### config.mk
export PLATFORM = ihp-sg13g2
export DESIGN_NAME = agc_serial_rx
export DESIGN_NICKNAME = d
export VERILOG_FILES = /design/src/rtl/agc_serial_pkg.sv /design/src/rtl/uart_byte_rx.sv /design/src/rtl/agc_serial_rx.sv
export SDC_FILE = /design/constraint.sdc
export NUM_CORES = 1
export LEC_CHECK = 0
export BUFFER_PORTS_ARGS = -buffer_cell sg13g2_buf_2
export CORE_MARGIN = 22
export CORE_UTILIZATION = 50
export CTS_CLUSTER_DIAMETER = 120
export CTS_CLUSTER_SIZE = 6
export DETAILED_ROUTE_END_ITERATION = 8
export GPL_TIMING_DRIVEN = 0
export PLACE_DENSITY = 0.81
export SLEW_MARGIN = 20
export SYNTH_ARGS = -nofsm -noshare
export SYNTH_HDL_FRONTEND = slang
export SYNTH_HIERARCHICAL = 1
export SYNTH_SLANG_ARGS = --single-unit
### constraint.sdc
create_clock -name clock -period 1.3 [get_ports clock]
set_input_delay 0.39 -clock clock [delete_from_list [all_inputs] [get_ports clock]]
set_output_delay 0.39 -clock clock [all_outputs]
set_load 0.02 [all_outputs]
### src/rtl/agc_serial_pkg.sv
// Shared types and constants for the AGC serial receiver: FSM encodings, the
// packet header tag, slot numbering and the header validity check.
package agc_serial_pkg;

    typedef enum logic [2:0] {
        IDLE   = 3'd0,
        START  = 3'd1,
        DATA   = 3'd2,
        PARITY = 3'd3,
        STOP   = 3'd4
    } byte_state_t;

    typedef enum logic [1:0] {
        WAIT_HDR = 2'd0,
        WAIT_HI  = 2'd1,
        WAIT_LO  = 2'd2
    } pkt_state_t;

    localparam logic [4:0] HDR_TAG = 5'b10100;

    localparam logic [2:0] SLOT_VERB = 3'd0;
    localparam logic [2:0] SLOT_NOUN = 3'd1;
    localparam logic [2:0] SLOT_G    = 3'd2;
    localparam logic [2:0] SLOT_M    = 3'd3;
    localparam logic [2:0] SLOT_RA   = 3'd4;
    localparam logic [2:0] SLOT_RB   = 3'd5;
    localparam int         NUM_SLOTS = 6;

    function automatic logic is_header(input logic [7:0] b);
        return (b[7:3] == HDR_TAG) && (b[2:0] <= SLOT_RB);
    endfunction

endpackage

### src/rtl/uart_byte_rx.sv
// UART byte receiver: 2-flop synchronizer, start/data/stop framing, 8N1 by
// default or 8E1 when AGC_SERIAL_RX_PARITY_EN is defined.
module uart_byte_rx #(
    parameter int CLKS_PER_BIT = 434
) (
    input  logic       clock,
    input  logic       reset_n,
    input  logic       rx,
    output logic [7:0] byte_data,
    output logic       byte_valid,
    output logic       frame_err
);
    import agc_serial_pkg::*;

    localparam int               CNT_W    = $clog2(CLKS_PER_BIT) + 1;
    localparam logic [CNT_W-1:0] HALF_CNT = CNT_W'(CLKS_PER_BIT / 2);
    localparam logic [CNT_W-1:0] LAST_CNT = CNT_W'(CLKS_PER_BIT - 1);

    logic             rx_meta_reg;
    logic             rx_sync_reg;
    logic             rx_prev_reg;
    byte_state_t      state_reg;
    logic [CNT_W-1:0] cnt_reg;
    logic [2:0]       bit_reg;
    logic [7:0]       shift_reg;
    logic             brk_reg;
    logic             bit_tick;
`ifdef AGC_SERIAL_RX_PARITY_EN
    logic             par_bad_reg;
`endif

    assign bit_tick  = (cnt_reg == LAST_CNT);
    assign byte_data = shift_reg;

    always_ff @(posedge clock or negedge reset_n) begin
        if (!reset_n) begin
            rx_meta_reg <= 1'b1;
            rx_sync_reg <= 1'b1;
            rx_prev_reg <= 1'b1;
            state_reg   <= IDLE;
            cnt_reg     <= '0;
            bit_reg     <= '0;
            shift_reg   <= '0;
            brk_reg     <= 1'b0;
            byte_valid  <= 1'b0;
            frame_err   <= 1'b0;
`ifdef AGC_SERIAL_RX_PARITY_EN
            par_bad_reg <= 1'b0;
`endif
        end else begin
            rx_meta_reg <= rx;
            rx_sync_reg <= rx_meta_reg;
            rx_prev_reg <= rx_sync_reg;
            byte_valid  <= 1'b0;
            frame_err   <= 1'b0;
            case (state_reg)
                IDLE: begin
                    if (rx_prev_reg && !rx_sync_reg) begin
                        state_reg <= START;
                        cnt_reg   <= '0;
                    end
                end
                START: begin
                    // A start bit that is high again by mid-bit was a glitch.
                    if (cnt_reg == HALF_CNT) begin
                        cnt_reg   <= '0;
                        bit_reg   <= '0;
                        state_reg <= rx_sync_reg ? IDLE : DATA;
                    end else begin
                        cnt_reg <= cnt_reg + 1'b1;
                    end
                end
                DATA: begin
                    if (bit_tick) begin
                        cnt_reg   <= '0;
                        shift_reg <= {rx_sync_reg, shift_reg[7:1]};
                        bit_reg   <= bit_reg + 1'b1;
                        if (bit_reg == 3'd7) begin
`ifdef AGC_SERIAL_RX_PARITY_EN
                            state_reg <= PARITY;
`else
                            state_reg <= STOP;
`endif
                        end
                    end else begin
                        cnt_reg <= cnt_reg + 1'b1;
                    end
                end
`ifdef AGC_SERIAL_RX_PARITY_EN
                PARITY: begin
                    if (bit_tick) begin
                        cnt_reg     <= '0;
                        par_bad_reg <= ^{shift_reg, rx_sync_reg};
                        state_reg   <= STOP;
                    end else begin
                        cnt_reg <= cnt_reg + 1'b1;
                    end
                end
`endif
                STOP: begin
                    // After a bad stop bit, hold here until the line is idle again.
                    if (brk_reg) begin
                        if (rx_sync_reg) begin
                            brk_reg   <= 1'b0;
                            state_reg <= IDLE;
                        end
                    end else if (bit_tick) begin
                        cnt_reg <= '0;
                        if (!rx_sync_reg) begin
                            frame_err <= 1'b1;
                            brk_reg   <= 1'b1;
                        end else begin
                            state_reg <= IDLE;
`ifdef AGC_SERIAL_RX_PARITY_EN
                            if (par_bad_reg) frame_err  <= 1'b1;
                            else             byte_valid <= 1'b1;
`else
                            byte_valid <= 1'b1;
`endif
                        end
                    end else begin
                        cnt_reg <= cnt_reg + 1'b1;
                    end
                end
                default: state_reg <= IDLE;
            endcase
        end
    end

endmodule

### src/rtl/agc_serial_rx.sv
// AGC input-word receiver: decodes 3-byte UART packets into six 15-bit words.
// Define AGC_SERIAL_RX_PARITY_EN for even-parity framing.
module agc_serial_rx #(
    parameter int CLKS_PER_BIT = 434,
    parameter int TIMEOUT_BITS = 32
) (
    input  logic        clock,
    input  logic        reset_n,
    input  logic        rx,
    output logic [14:0] dsky_verb,
    output logic [14:0] dsky_noun,
    output logic [14:0] axi_g,
    output logic [14:0] axi_m,
    output logic [14:0] axi_ra,
    output logic [14:0] axi_rb,
    output logic        update_valid,
    output logic [2:0]  update_sel,
    output logic        rx_error
);
    import agc_serial_pkg::*;

    localparam int            TO_LIMIT = TIMEOUT_BITS * CLKS_PER_BIT;
    localparam int            TO_W     = $clog2(TO_LIMIT) + 1;
    localparam logic [TO_W-1:0] TO_END = TO_W'(TO_LIMIT);

    logic [7:0]      byte_data;
    logic            byte_valid;
    logic            frame_err;
    pkt_state_t      pkt_reg;
    logic [2:0]      sel_reg;
    logic [6:0]      hi_reg;
    logic [TO_W-1:0] to_cnt_reg;
    logic            commit;

    uart_byte_rx #(
        .CLKS_PER_BIT(CLKS_PER_BIT)
    ) u_byte (
        .clock      (clock),
        .reset_n    (reset_n),
        .rx         (rx),
        .byte_data  (byte_data),
        .byte_valid (byte_valid),
        .frame_err  (frame_err)
    );

    assign commit = byte_valid && (pkt_reg == WAIT_LO);

    always_ff @(posedge clock or negedge reset_n) begin
        if (!reset_n) begin
            pkt_reg      <= WAIT_HDR;
            sel_reg      <= '0;
            hi_reg       <= '0;
            to_cnt_reg   <= '0;
            update_valid <= 1'b0;
            update_sel   <= '0;
            rx_error     <= 1'b0;
        end else begin
            update_valid <= 1'b0;
            rx_error     <= 1'b0;
            if (pkt_reg == WAIT_HDR || byte_valid) to_cnt_reg <= '0;
            else                                   to_cnt_reg <= to_cnt_reg + 1'b1;

            // A framing error and a timeout both abort with a single error pulse.
            if (frame_err) begin
                rx_error <= 1'b1;
                pkt_reg  <= WAIT_HDR;
            end else if (byte_valid) begin
                case (pkt_reg)
                    WAIT_HDR: begin
                        if (is_header(byte_data)) begin
                            sel_reg <= byte_data[2:0];
                            pkt_reg <= WAIT_HI;
                        end else begin
                            rx_error <= 1'b1;
                        end
                    end
                    WAIT_HI: begin
                        if (byte_data[7]) begin
                            rx_error <= 1'b1;
                            if (is_header(byte_data)) sel_reg <= byte_data[2:0];
                            else                      pkt_reg <= WAIT_HDR;
                        end else begin
                            hi_reg  <= byte_data[6:0];
                            pkt_reg <= WAIT_LO;
                        end
                    end
                    WAIT_LO: begin
                        update_valid <= 1'b1;
                        update_sel   <= sel_reg;
                        pkt_reg      <= WAIT_HDR;
                    end
                    default: pkt_reg <= WAIT_HDR;
                endcase
            end else if (pkt_reg != WAIT_HDR && to_cnt_reg == TO_END) begin
                rx_error <= 1'b1;
                pkt_reg  <= WAIT_HDR;
            end
        end
    end

    for (genvar gi = 0; gi < NUM_SLOTS; gi++) begin : g_word
        logic [14:0] word_reg;
        always_ff @(posedge clock or negedge reset_n) begin
            if (!reset_n)                          word_reg <= '0;
            else if (commit && sel_reg == 3'(gi))  word_reg <= {hi_reg, byte_data};
        end
    end

    assign dsky_verb = g_word[SLOT_VERB].word_reg;
    assign dsky_noun = g_word[SLOT_NOUN].word_reg;
    assign axi_g     = g_word[SLOT_G].word_reg;
    assign axi_m     = g_word[SLOT_M].word_reg;
    assign axi_ra    = g_word[SLOT_RA].word_reg;
    assign axi_rb    = g_word[SLOT_RB].word_reg;

endmodule
Word-level counts from Yosys, hierarchy flattened
Cells that the tools add are included.

Add/sub/neg operators: 3. Magnitude comparators: 1. Equal/unequal tests: 24. Mux-type cells: 46. Bitwise operators: 2. Reduce and logical (&&, ||, !) cells: 28.

Operator list (count): $mux 10 (4); $pmux 10 s4 (1); $mux 3 (11); $mux 1 (17); $add 15x1->15 const B (1); $eq 15x14->1 const B (1); $mux 15 (1); $mux 2 (7); $eq 3x3->1 const B (4); $pmux 3 s2 (2); $pmux 3 s4 (1); $reduce_and 3->1 (4); $add 10x1->10 const B (1); $eq 10x8->1 const B (1); $eq 10x9->1 const B (1); $logic_and 1x1->1 (10); $ne 2x1->1 const B (5); $eq 3x2->1 const B (3); $reduce_and 4->1 (2); $eq 3x1->1 const B (2); $logic_not 3->1 (2); $reduce_bool 2->1 (3); $eq 5x5->1 const B (1); $ne 5x5->1 const B (1); other kinds (17) (18).

Register bits: 152. Input port bits: 3. Logic and storage cells: 127.

Depth between registers and ports, before layout
Gate-level depths: netlist (run 1).

Word-level depth: 7. Depth in mapped cells: 7.

By module
The synthesis (run 1) kept the hierarchy.

Modules (own cells, without submodules): agc_serial_rx (times used 1, cells each 329, area an instance 8937.7 sq um, seq. area each 5976.6 sq um); uart_byte_rx (times used 1, cells each 170, area an instance 2961.0 sq um, seq. area each 1469.7 sq um).

Worst setup path before layout (run 1)
Ideal clock, no wire load.

Path kind: register to register. Start point: reg pkt_reg[0]. End point: reg g_word[4].word_reg[4], in the netlist axi_ra[4]. Library setup time: 122 ps. Arrival: 1071 ps. Data required time: 1178 ps. Path slack: 107 ps. Stages on the path, launching flop included: 6. Path buffers: 1. Clock period less this slack: 1193 ps. Path through: dfrbpq_1 > nand3b_1 > nand2b_2 > nor3_2 > buf_8 > mux2_1.

Cells in the longest elaborated chain, start to end: 3.

RTL lines: from (decl) (RTL line agc_serial_rx.sv:29) `pkt_state_t pkt_reg;`; from (signal assigned) (RTL line agc_serial_rx.sv:50) `pkt_reg <= WAIT_HDR;`; from (signal assigned) (RTL line agc_serial_rx.sv:66) `pkt_reg <= WAIT_HDR;`; from (signal assigned) (RTL line agc_serial_rx.sv:72) `pkt_reg <= WAIT_HI;`; $eq 2x2->1 (RTL line agc_serial_rx.sv:46) `assign commit = byte_valid && (pkt_reg == WAIT_LO);`; $logic_and 1x1->1 (RTL line agc_serial_rx.sv:46); $logic_and 1x1->1 (RTL line agc_serial_rx.sv:105) `else if (commit && sel_reg == 3'(gi)) word_reg <= {hi_reg, byte_data};`; to (signal assigned) (RTL line agc_serial_rx.sv:105); to (decl) (RTL line agc_serial_rx.sv:102) `logic [14:0] word_reg;`.

No other way between the ends. A chain may end at the register's enable or synchronous reset.

Final worst setup path (run 1)
Start point: reg pkt_reg[0]. End point: reg g_word[4].word_reg[2], in the netlist axi_ra[2].

The elaborated chain is that of the path after synthesis.

==> results of run 1 <==
synth_stat cells (all sizes together):
cell / instances
dfrbpq: 152
mux2: 111
nor2: 40
nand2: 19
o21ai: 18
buf: 17
inv: 15
nor3: 14
xnor2: 14
nand3: 13
nor4: 13
a21oi: 12
nand2b: 10
nand4: 10
nor2b: 8
and4: 7
and2: 6
nand3b: 4
a221oi: 3
and3: 3
xor2: 3
a22oi: 2
or2: 2
or3: 2
a21o: 1
how the worst max path moves through the flow:
| stage | endpoint | slack, ps | cells after the start |
|---|---|---|---|
| after floorplan | axi_ra[4] | 110 | 5 |
| after global placement | axi_rb[13] | -1110 | 1 |
| after detailed placement | axi_rb[7] | -440 | 6 |
| after CTS | u_byte/byte_data[5] | 0.5 | 8 |
| after global routing | dsky_noun[7] | -30 | 6 |
| final | axi_ra[2] | 50 | 5 |
worst max-delay path, delay by kind of cell (launching register included):
family,cells,cell delay (ps)
buf+inv,1,200
flops,1,190
mux,1,200
simple gates,3,550
routing by layer:
metal / track usage [%] / part of all wire, %
Metal2: 21.1 / 55
Metal3: 11.8 / 42
Metal4: 0.341 / 3.4
Metal5: 0 / 0
layout make-up:
cell class | instances | area, sq um | share of cell area (%)
plain buffers | 17 | 278 | 1.86
clock inverters | 8 | 43.5 | 0.291
multi-input cells | 315 | 4090 | 27.4
flip-flops and latches | 152 | 7450 | 49.8
clock buffers | 49 | 1500 | 10.1
repair buffers | 168 | 1490 | 9.95
inverters | 15 | 96.2 | 0.643
kinds of logic after synthesis:
| kind of cell | synth area share [%] |
|---|---|
| muxes | 16.9 |
| AOI/OAI and AO/OA | 2.94 |
| DFF | 62.6 |
| and+or+nand+nor | 12.3 |
| xor gates and xnor gates | 2.07 |
| buffers and inverters | 3.14 |
power by group through the flow:
| stage | sequential [mW] | combinational (mW) | clock, mW |
|---|---|---|---|
| floorplan | 6.55 | 0.155 | 0 |
| global route | 6.53 | 0.307 | 5.51 |
| finish | 6.52 | 0.280 | 5.26 |
| detailed placement | 6.57 | 0.265 | 0 |
| global placement | 6.59 | 0.232 | 0 |
| CTS | 6.52 | 0.269 | 5.28 |
what timing repair did:
item                                   in CTS  in global routing
setup buffers                              15                 11
gates resized for setup                    20                  7
pin swaps                                   8                 10
endpoints found under the hold margin       0                  0
setup endpoints to repair                  97                 65
==> flow_metrics.py, run 1 <==
metrics = {
    "run_status": {
        "status": "finished with violations",
        "failed_checks": "max-fanout violations",
    },
    "logic_synthesis": {
        "syn_area_sq_um": 11900,
        "synth.area.top_cells": "dfrbpq_1 63%, mux2_1 17%, nor2_1 2.3%",
        "synth_fp_nets": 502,
        "synth_top_area_share_pct": 62.6,
        "yosysTopAreaCell": "dfrbpq_1",
        "synth_cells": 499,
        "ys_types": 36,
        "synth-seq-area-share_pct": 62.6,
        "avgSynthCellArea_sq_um": 23.8,
        "ys_ff_latch": 152,
        "ys_warn_count": 4,
    },
    "routing": {
        "wl_per_cell_microns": 32.8,
        "routed_wl_microns": 23800,
        "postRouteAntennaNets": 0,
        "vias_per_cell": 6.53,
        "wl_metal2_microns": 13000,
        "via_count": 4729,
        "drt_iter0_drc": 219,
        "wl_metal3_microns": 9980,
        "drc_errors": 0,
        "first_pass_iters": 4,
        "wl_metal4_microns": 804,
    },
    "worst_hold_path": {
        "hold_start": "rx",
        "min_path_cells": 2,
        "min_to": "u_byte/rx_meta_reg",
        "hold_class": "input port to flop",
    },
    "layout": {
        "fin_util_pct": 64.2,
        "area_delta_synth_final_pct": 25.7,
        "final_cells": 724,
        "final_common_cell": "dfrbpq_1",
        "final_cell_mix": "148 x dfrbpq_1, 111 x mux2_1, 107 x buf_2, 62 x buf_1, 42 x buf_8",
        "nNetsFinal": 721,
        "antenna_cells": 0,
        "finalInstanceArea_sq_um": 15000,
        "nFillCells": 982,
        "drive_gt1_share_pct": 26.8,
    },
    "clocking": {
        "clk_latency_ps": 360,
        "tritoncts": "done",
        "cts_sinks": 152,
        "clockBufferDepth": 3,
        "hold_buffers": 0,
        "h-tree-depth": 5,
        "cts_root_buffer": "buf_8",
        "cts_buffers": 49,
        "path_clk_slew_ps": 30,
    },
    "power_and_ir_drop": {
        "finalPower_mw": 12.1,
        "vdd_drop_max_mv": 10.4,
        "switching_share_pct": 15.3,
        "p_leak_nw": 660,
        "pwr-share-comb_pct": 2.3,
        "p_int_mw": 10.2,
        "powerDensity_nw_per_um2": 807,
        "pwr-share-clk_pct": 43.6,
        "switchingPower_mw": 1.85,
        "seq_power_share_pct": 54.1,
    },
    "place": {
        "dp_cells": 642,
        "dp_slack_ps": -438,
        "placed_cell_area_sq_um": 13100,
        "dp_hpwl_microns": 16300,
        "place_congestion": 0.539,
        "port_buffers": 97,
    },
    "floorplanning": {
        "num_io_pins": 98,
        "die_w_microns": 198,
        "start_util_pct": 51.1,
        "die_h_microns": 198,
        "die_area_sq_um": 39300,
        "taps": 0,
        "core_area_sq_um": 23300,
        "std_cell_rows": 40,
    },
    "worst_setup_path": {
        "crit_chain": "nand3b_1 > nand2b_2 > nor3_2 > buf_1 > mux2_1",
        "cp-end-kind": "flop",
        "reg2reg_depth": 5,
        "critPathLaunch": "pkt_reg[0]",
        "crit_arrival_ps": 1500,
        "crit_path_max_incr_delay_ps": 210,
        "worstReg2RegStart": "pkt_reg[0]",
        "r2r-end": "axi_ra[2]",
        "crit_required_ps": 1540,
        "cp-start-kind": "flop",
        "r2r_setup_slack_ps": 50,
        "critPathSlowestCell": "nand2b_2",
        "crit_path_max_fanout": 5,
        "path_class": "flop to flop",
    },
    "sta": {
        "final.setup.worst_slack_ps": 47.0,
        "fin_setup_tns_ps": 0,
        "clock_skew_ps": 8.62,
        "slew_viol_final": 0,
        "tightestPinTransition_ps": 397,
        "finalCritPeriodShare_pct": 96.4,
        "drv_fanout": 1,
        "fmax_mhz": 798,
        "whs_ps": 131,
        "min_period_ps": 1250,
        "max_slew_margin_pct": 84.2,
        "setup_violations": 0,
        "hold_violations": 0,
    },
    "grt": {
        "grt_pass1_wl_microns": 36100,
        "overflow": 0,
        "first_global_vias": 4895,
        "antenna_found_initial": 0,
        "grt_start_max_net_pins": 17,
        "gr-usage-all-layers_pct": 8.04,
    },
    "run": {
        "maxCapViolCount": 0,
    },
}
(Power assumes the default switching activity.)
==> run 2: changes to the inputs <==
ABC_AREA = 1   (was default)
PLACE_DENSITY = default   (was 0.81)
PLACE_DENSITY_LB_ADDON = 0.08   (was default)
TNS_END_PERCENT = 30   (was default)
==> run 2 against run 1 <==
The run still ends with max-fanout violations unresolved. Setup slack got worse by 18 ps. Register-to-register slack got worse by 20 ps. Routed wire length increased by 2.8%. Worst hold slack improved by 3.2 ps. Clock skew decreased by 4.6 ps. Power increased by 4.8%. Clock power about the same. Global-route usage increased by 0.48 points. First-iteration DRC count increased by 28%. Sequential power about the same. Synthesized area decreased by 3.9%. Flip-flop and latch count unchanged. Largest power group unchanged.
==> flow_metrics.py, run 2 <==
metrics = {
    "floorplanning": {
        "core_area_sq_um": 22200,
        "die_area_sq_um": 38100,
        "taps": 0,
        "start_util_pct": 51.5,
        "num_io_pins": 98,
        "die_h_microns": 195,
        "std_cell_rows": 39,
        "die_w_microns": 195,
    },
    "layout": {
        "area_delta_synth_final_pct": 27.6,
        "final_common_cell": "nand2_1",
        "final_cell_mix": "149 x nand2_1, 147 x dfrbpq_1, 112 x buf_2, 107 x o21ai_1, 78 x buf_1",
        "drive_gt1_share_pct": 22.9,
        "finalInstanceArea_sq_um": 14600,
        "nFillCells": 1064,
        "nNetsFinal": 870,
        "final_cells": 873,
        "multi_input_area_sq_um": 3520,
        "regArea_sq_um": 7460,
        "antenna_cells": 0,
    },
    "clocking": {
        "h-tree-depth": 5,
        "path_clk_slew_ps": 20,
        "cts_root_buffer": "buf_8",
        "cts_sinks": 152,
        "tritoncts": "done",
        "hold_buffers": 0,
        "clk_latency_ps": 370,
        "clockBufferDepth": 3,
        "cts_buffers": 49,
    },
    "logic_synthesis": {
        "synth.area.top_cells": "dfrbpq_1 65%, nand2_1 9.6%, o21ai_1 8.5%",
        "yosysTopAreaCell": "dfrbpq_1",
        "ys_types": 26,
        "synth.most_common_cell": "dfrbpq_1",
        "ys_warn_count": 4,
        "syn_area_sq_um": 11400,
        "synth-seq-area-share_pct": 65.1,
        "synthFlopType": "dfrbpq_1",
        "synth_cells": 642,
        "avgSynthCellArea_sq_um": 17.8,
        "synth_top_area_share_pct": 65.1,
        "ys_ff_latch": 152,
        "ys_top_cells_by_count": "152 x dfrbpq_1, 151 x nand2_1, 107 x o21ai_1",
        "synth_fp_nets": 645,
    },
    "worst_hold_path": {
        "hold_class": "input port to flop",
        "min_path_cells": 2,
    },
    "sta": {
        "fin_setup_tns_ps": 0,
        "fmax_mhz": 787,
        "setup_violations": 0,
        "clock_skew_ps": 3.99,
        "min_period_ps": 1270,
        "hold_violations": 0,
        "drv_fanout": 1,
        "slew_viol_final": 0,
        "finalCritPeriodShare_pct": 97.8,
        "tightestPinTransition_ps": 326,
        "max_slew_margin_pct": 87.0,
        "rsz0062_at_grt": "true",
    },
    "worst_setup_path": {
        "crit_required_ps": 1540,
        "cp-end-kind": "flop",
        "path_class": "flop to flop",
        "crit_arrival_ps": 1510,
        "crit_path_max_fanout": 4,
        "cp-start-kind": "flop",
        "reg2reg_depth": 10,
    },
    "run": {
        "maxCapViolCount": 0,
    },
    "grt": {
        "overflow": 0,
        "grt_pass1_wl_microns": 37100,
        "first_global_vias": 5368,
        "antenna_found_initial": 0,
        "grt_start_max_net_pins": 17,
        "gr-usage-all-layers_pct": 8.52,
    },
    "routing": {
        "first_pass_iters": 4,
        "drt_iter0_drc": 280,
        "drc_errors": 0,
        "via_count": 5252,
        "wl_metal4_microns": 638,
        "wl_metal3_microns": 11600,
        "vias_per_cell": 6.02,
        "wl_per_cell_microns": 28.0,
        "wl_metal2_microns": 12200,
        "postRouteAntennaNets": 0,
        "routed_wl_microns": 24400,
    },
    "place": {
        "dp_hpwl_microns": 17700,
        "port_buffers": 97,
        "dp_cells": 789,
        "placed_cell_area_sq_um": 12700,
        "place_congestion": 0.569,
    },
    "power_and_ir_drop": {
        "vdd_drop_max_mv": 15.6,
        "powerDensity_nw_per_um2": 866,
        "p_leak_nw": 580,
    },
    "run_status": {
        "status": "finished with violations",
        "failed_checks": "max-fanout violations",
    },
}
run 2: logic make-up (layout without fill, tap and decap cells):
kind of cell / after synthesis / after routing / synth area share, %
compound gates: 119 / 119 / 9.46
simple gates: 278 / 278 / 19.4
mux: 8 / 8 / 1.27
flops: 152 / 152 / 65.1
buf+inv: 84 / 315 / 4.65
xor+xnor: 1 / 1 / 0.127
run 2: report_power, final:
group          internal [mW]  switching [mW]
logic                  0.323           0.541
registers               6.47          0.0535
clock network           3.66            1.59
run 2: final timing paths:
| kind | slack [ps] | startpoint | end |
|---|---|---|---|
| setup / recovery | 30 | to_cnt_reg[0] | to_cnt_reg[12] |
| max in group asynchronous | 130 | reset_n | to_cnt_reg[13] |
| hold / removal | 130 | rx | u_byte/rx_meta_reg |
| min in group asynchronous | 570 | reset_n | u_byte/byte_data[4] |
| hold reg to reg | 190 | u_byte/rx_meta_reg | u_byte/rx_sync_reg |
| setup reg to reg | 30 | to_cnt_reg[0] | to_cnt_reg[12] |
run 2: cell type report:
cell class,count,share of cell area (%)
buffer,25,1.41
clock buffer,49,10.3
clock inverter,8,0.298
inverter,59,2.30
multi-input combinational,406,24.1
sequential,152,51.1
timing repair buffer,174,10.5
run 2: worst max-delay path, stage by stage (launching register included):
cell and delay (ps):
dfrbpq_2 190, nand2_2 60, nor3_2 100, nand3_1 100, buf_1 100, nor3_2 80
nand3_1 120, nor3_2 150, buf_2 120, o21ai_1 60, nor2_1 70
run 2: through the flow:
stage	utilization (%)	setup WS [ps]	hold WS, ps	total power, mW
floorplan	-	54.4	184	7.09
global placement	55.4	-1130	186	7.29
detailed placement	57.0	-260	185	7.33
CTS	64.7	-17.9	117	12.6
global route	65.7	-104	114	13.0
finish	65.7	28.6	134	12.6
run 2: timing repair:
action                                 CTS  global route
setup buffers                           17            13
setup endpoints to repair              102           120
endpoints found under the hold margin    0             0
pin swaps                                9            14
resized for setup                        9            40
run 2: metal layers:
metal	vias to the layer above	share of wire, %	GRT usage (%)
Metal1	2684	-	-
Metal2	2457	50	20.6
Metal3	109	47	14.1
Metal4	2	2.6	0.0695
Metal5	-	0.029	0
==> run 3: changes to the inputs <==
ABC_AREA = default   (was 1)
BUFFER_PORTS_ARGS = default   (was -buffer_cell sg13g2_buf_2)
DONT_BUFFER_PORTS = 1   (was default)
==> run 3 against run 2 <==
Largest power group unchanged. Clock-buffer cell count did not move. Non-clock buffer count fell by 143. First-iteration DRC count fell by 27%. Critical endpoint is now u_byte/byte_data[5]. Clock skew rose by 1.4 ps. Sequential power barely moved. Critical path depth fell by 2. Routed wire length fell by 16%. Setup slack improved by 37 ps. Worst hold slack got worse by 61 ps. Cell area fell by 5.1%. The flow still finishes with violations (max-fanout violations). Core utilization fell by 6.2 points. Die area rose by 3.2%.
==> flow_metrics.py, run 3 (synthesis gave the netlist of run 1 again) <==
metrics = {
    "floorplanning": {
        "std_cell_rows": 40,
        "core_area_sq_um": 23300,
        "die_w_microns": 198,
        "num_io_pins": 98,
        "start_util_pct": 51.1,
        "die_h_microns": 198,
        "die_area_sq_um": 39300,
        "taps": 0,
    },
    "power_and_ir_drop": {
        "p_int_mw": 10.2,
        "switching_share_pct": 14.6,
        "powerDensity_nw_per_um2": 863,
        "pwr-share-clk_pct": 43.8,
        "vdd_drop_max_mv": 14.0,
        "switchingPower_mw": 1.74,
        "finalPower_mw": 12.0,
        "seq_power_share_pct": 54.6,
        "pwr-share-comb_pct": 1.6,
        "p_leak_nw": 697,
    },
    "clocking": {
        "clockBufferDepth": 3,
        "hold_buffers": 0,
        "path_clk_slew_ps": 30,
        "cts_sinks": 152,
        "clk_latency_ps": 370,
        "h-tree-depth": 5,
        "cts_buffers": 49,
        "cts_root_buffer": "buf_8",
        "tritoncts": "done",
    },
    "sta": {
        "final.setup.worst_slack_ps": 65.6,
        "hold_violations": 0,
        "min_period_ps": 1230,
        "drv_fanout": 1,
        "clock_skew_ps": 5.44,
        "slew_viol_final": 0,
        "rsz0062_at_grt": "true",
        "finalCritPeriodShare_pct": 95.0,
        "tightestPinTransition_ps": 414,
        "fmax_mhz": 810,
        "setup_violations": 0,
        "max_slew_margin_pct": 83.5,
    },
    "worst_setup_path": {
        "cp-start-kind": "flop",
        "reg2reg_depth": 8,
        "crit_path_max_fanout": 8,
        "worstReg2RegStart": "u_byte/state_reg[0]",
        "cp-end-kind": "flop",
        "r2r-end": "u_byte/byte_data[5]",
        "path_class": "flop to flop",
        "crit_required_ps": 1540,
        "crit_arrival_ps": 1480,
        "r2r_setup_slack_ps": 70,
    },
    "routing": {
        "wl_metal2_microns": 11300,
        "postRouteAntennaNets": 0,
        "vias_per_cell": 6.73,
        "first_pass_iters": 4,
        "drt_iter0_drc": 204,
        "routed_wl_microns": 20700,
        "drc_errors": 0,
        "dr.max_layer_used": "Metal4",
        "via_count": 4002,
        "wl_metal3_microns": 9180,
        "wl_per_cell_microns": 34.7,
        "wl_metal4_microns": 204,
    },
    "layout": {
        "area_delta_synth_final_pct": 16.4,
        "finalInstanceArea_sq_um": 13800,
        "multi_input_area_sq_um": 4100,
        "nNetsFinal": 592,
        "final_cell_mix": "149 x dfrbpq_1, 111 x mux2_1, 41 x buf_8, 37 x nor2_1, 31 x buf_1",
        "final_common_cell": "dfrbpq_1",
        "regArea_sq_um": 7450,
        "final_cells": 595,
        "drive_gt1_share_pct": 16.1,
        "antenna_cells": 0,
        "nFillCells": 1109,
        "fin_util_pct": 59.4,
    },
    "run": {
        "maxCapViolCount": 0,
    },
    "worst_hold_path": {
        "hold_start": "rx",
        "min_path_cells": 1,
        "min_to": "u_byte/rx_meta_reg",
        "hold_class": "input port to flop",
    },
    "place": {
        "place_congestion": 0.534,
        "placed_cell_area_sq_um": 12000,
        "dp_hpwl_microns": 14200,
        "dp_cells": 518,
        "port_buffers": 0,
        "dp_slack_ps": -442,
    },
    "grt": {
        "antenna_found_initial": 0,
        "grt_pass1_wl_microns": 31000,
        "gr-usage-all-layers_pct": 7.00,
        "first_global_vias": 4294,
        "overflow": 0,
        "grt_start_max_net_pins": 153,
    },
    "run_status": {
        "failed_checks": "max-fanout violations",
        "status": "finished with violations",
    },
}
[run 3: how the worst max path moves through the flow]
stage / depth (start not counted) / slack [ps] / startpoint / endpoint
floorplan: 5 / 110 / pkt_reg[0] / axi_ra[4]
global placement: 5 / -120 / pkt_reg[0] / axi_ra[4]
detailed placement: 6 / -440 / pkt_reg[0] / axi_ra[4]
CTS: 8 / -3 / u_byte/state_reg[0] / u_byte/byte_data[5]
global route: 8 / -20 / u_byte/state_reg[0] / u_byte/byte_data[5]
finish: 8 / 70 / u_byte/state_reg[0] / u_byte/byte_data[5]
[run 3: routing by layer]
layer,GRT usage [%],vias to the layer above
Metal1,-,2088
Metal3,11.3,39
Metal2,17.4,1875
Metal5,0,-
Metal4,0,0
[run 3: metrics by stage]
step	hold slack (ps)	setup TNS, ps
detailed placement	184	-19740
global placement	184	-5560
CTS	55.0	-3.29
floorplan	184	0
finish	73.5	0
global route	44.1	-92.1
[run 3: area by class of cell]
cell class | instances | area share, %
Buffer | 17 | 2.00
Timing Repair Buffer | 39 | 2.71
Clock buffer | 49 | 10.9
Multi-Input combinational cell | 315 | 29.6
Clock inverter | 8 | 0.314
Sequential cell | 152 | 53.8
Inverter | 15 | 0.694
[run 3: what timing repair did]
item,CTS,global route
pin swaps,8,7
setup buffers,11,9
endpoints found under the setup margin,75,79
gates resized for setup,15,10
[run 3: power by group through the flow]
stage / clock, mW / combinational [mW] / sequential [mW]
4_1_cts: 5.28 / 0.182 / 6.52
5_1_grt: 5.47 / 0.218 / 6.53
2_1_floorplan: 0 / 0.155 / 6.55
3_5_place_dp: 0 / 0.182 / 6.57
3_3_place_gp: 0 / 0.177 / 6.57
6_report: 5.23 / 0.196 / 6.53
[run 3: worst max-delay path, stage by stage (launching register included)]
cell      delay [ps]
dfrbpq_2         200
buf_4             90
buf_2            100
nand2b_2         150
nor2_2           110
nand3_1          110
buf_4            110
buf_4            100
mux2_1           140
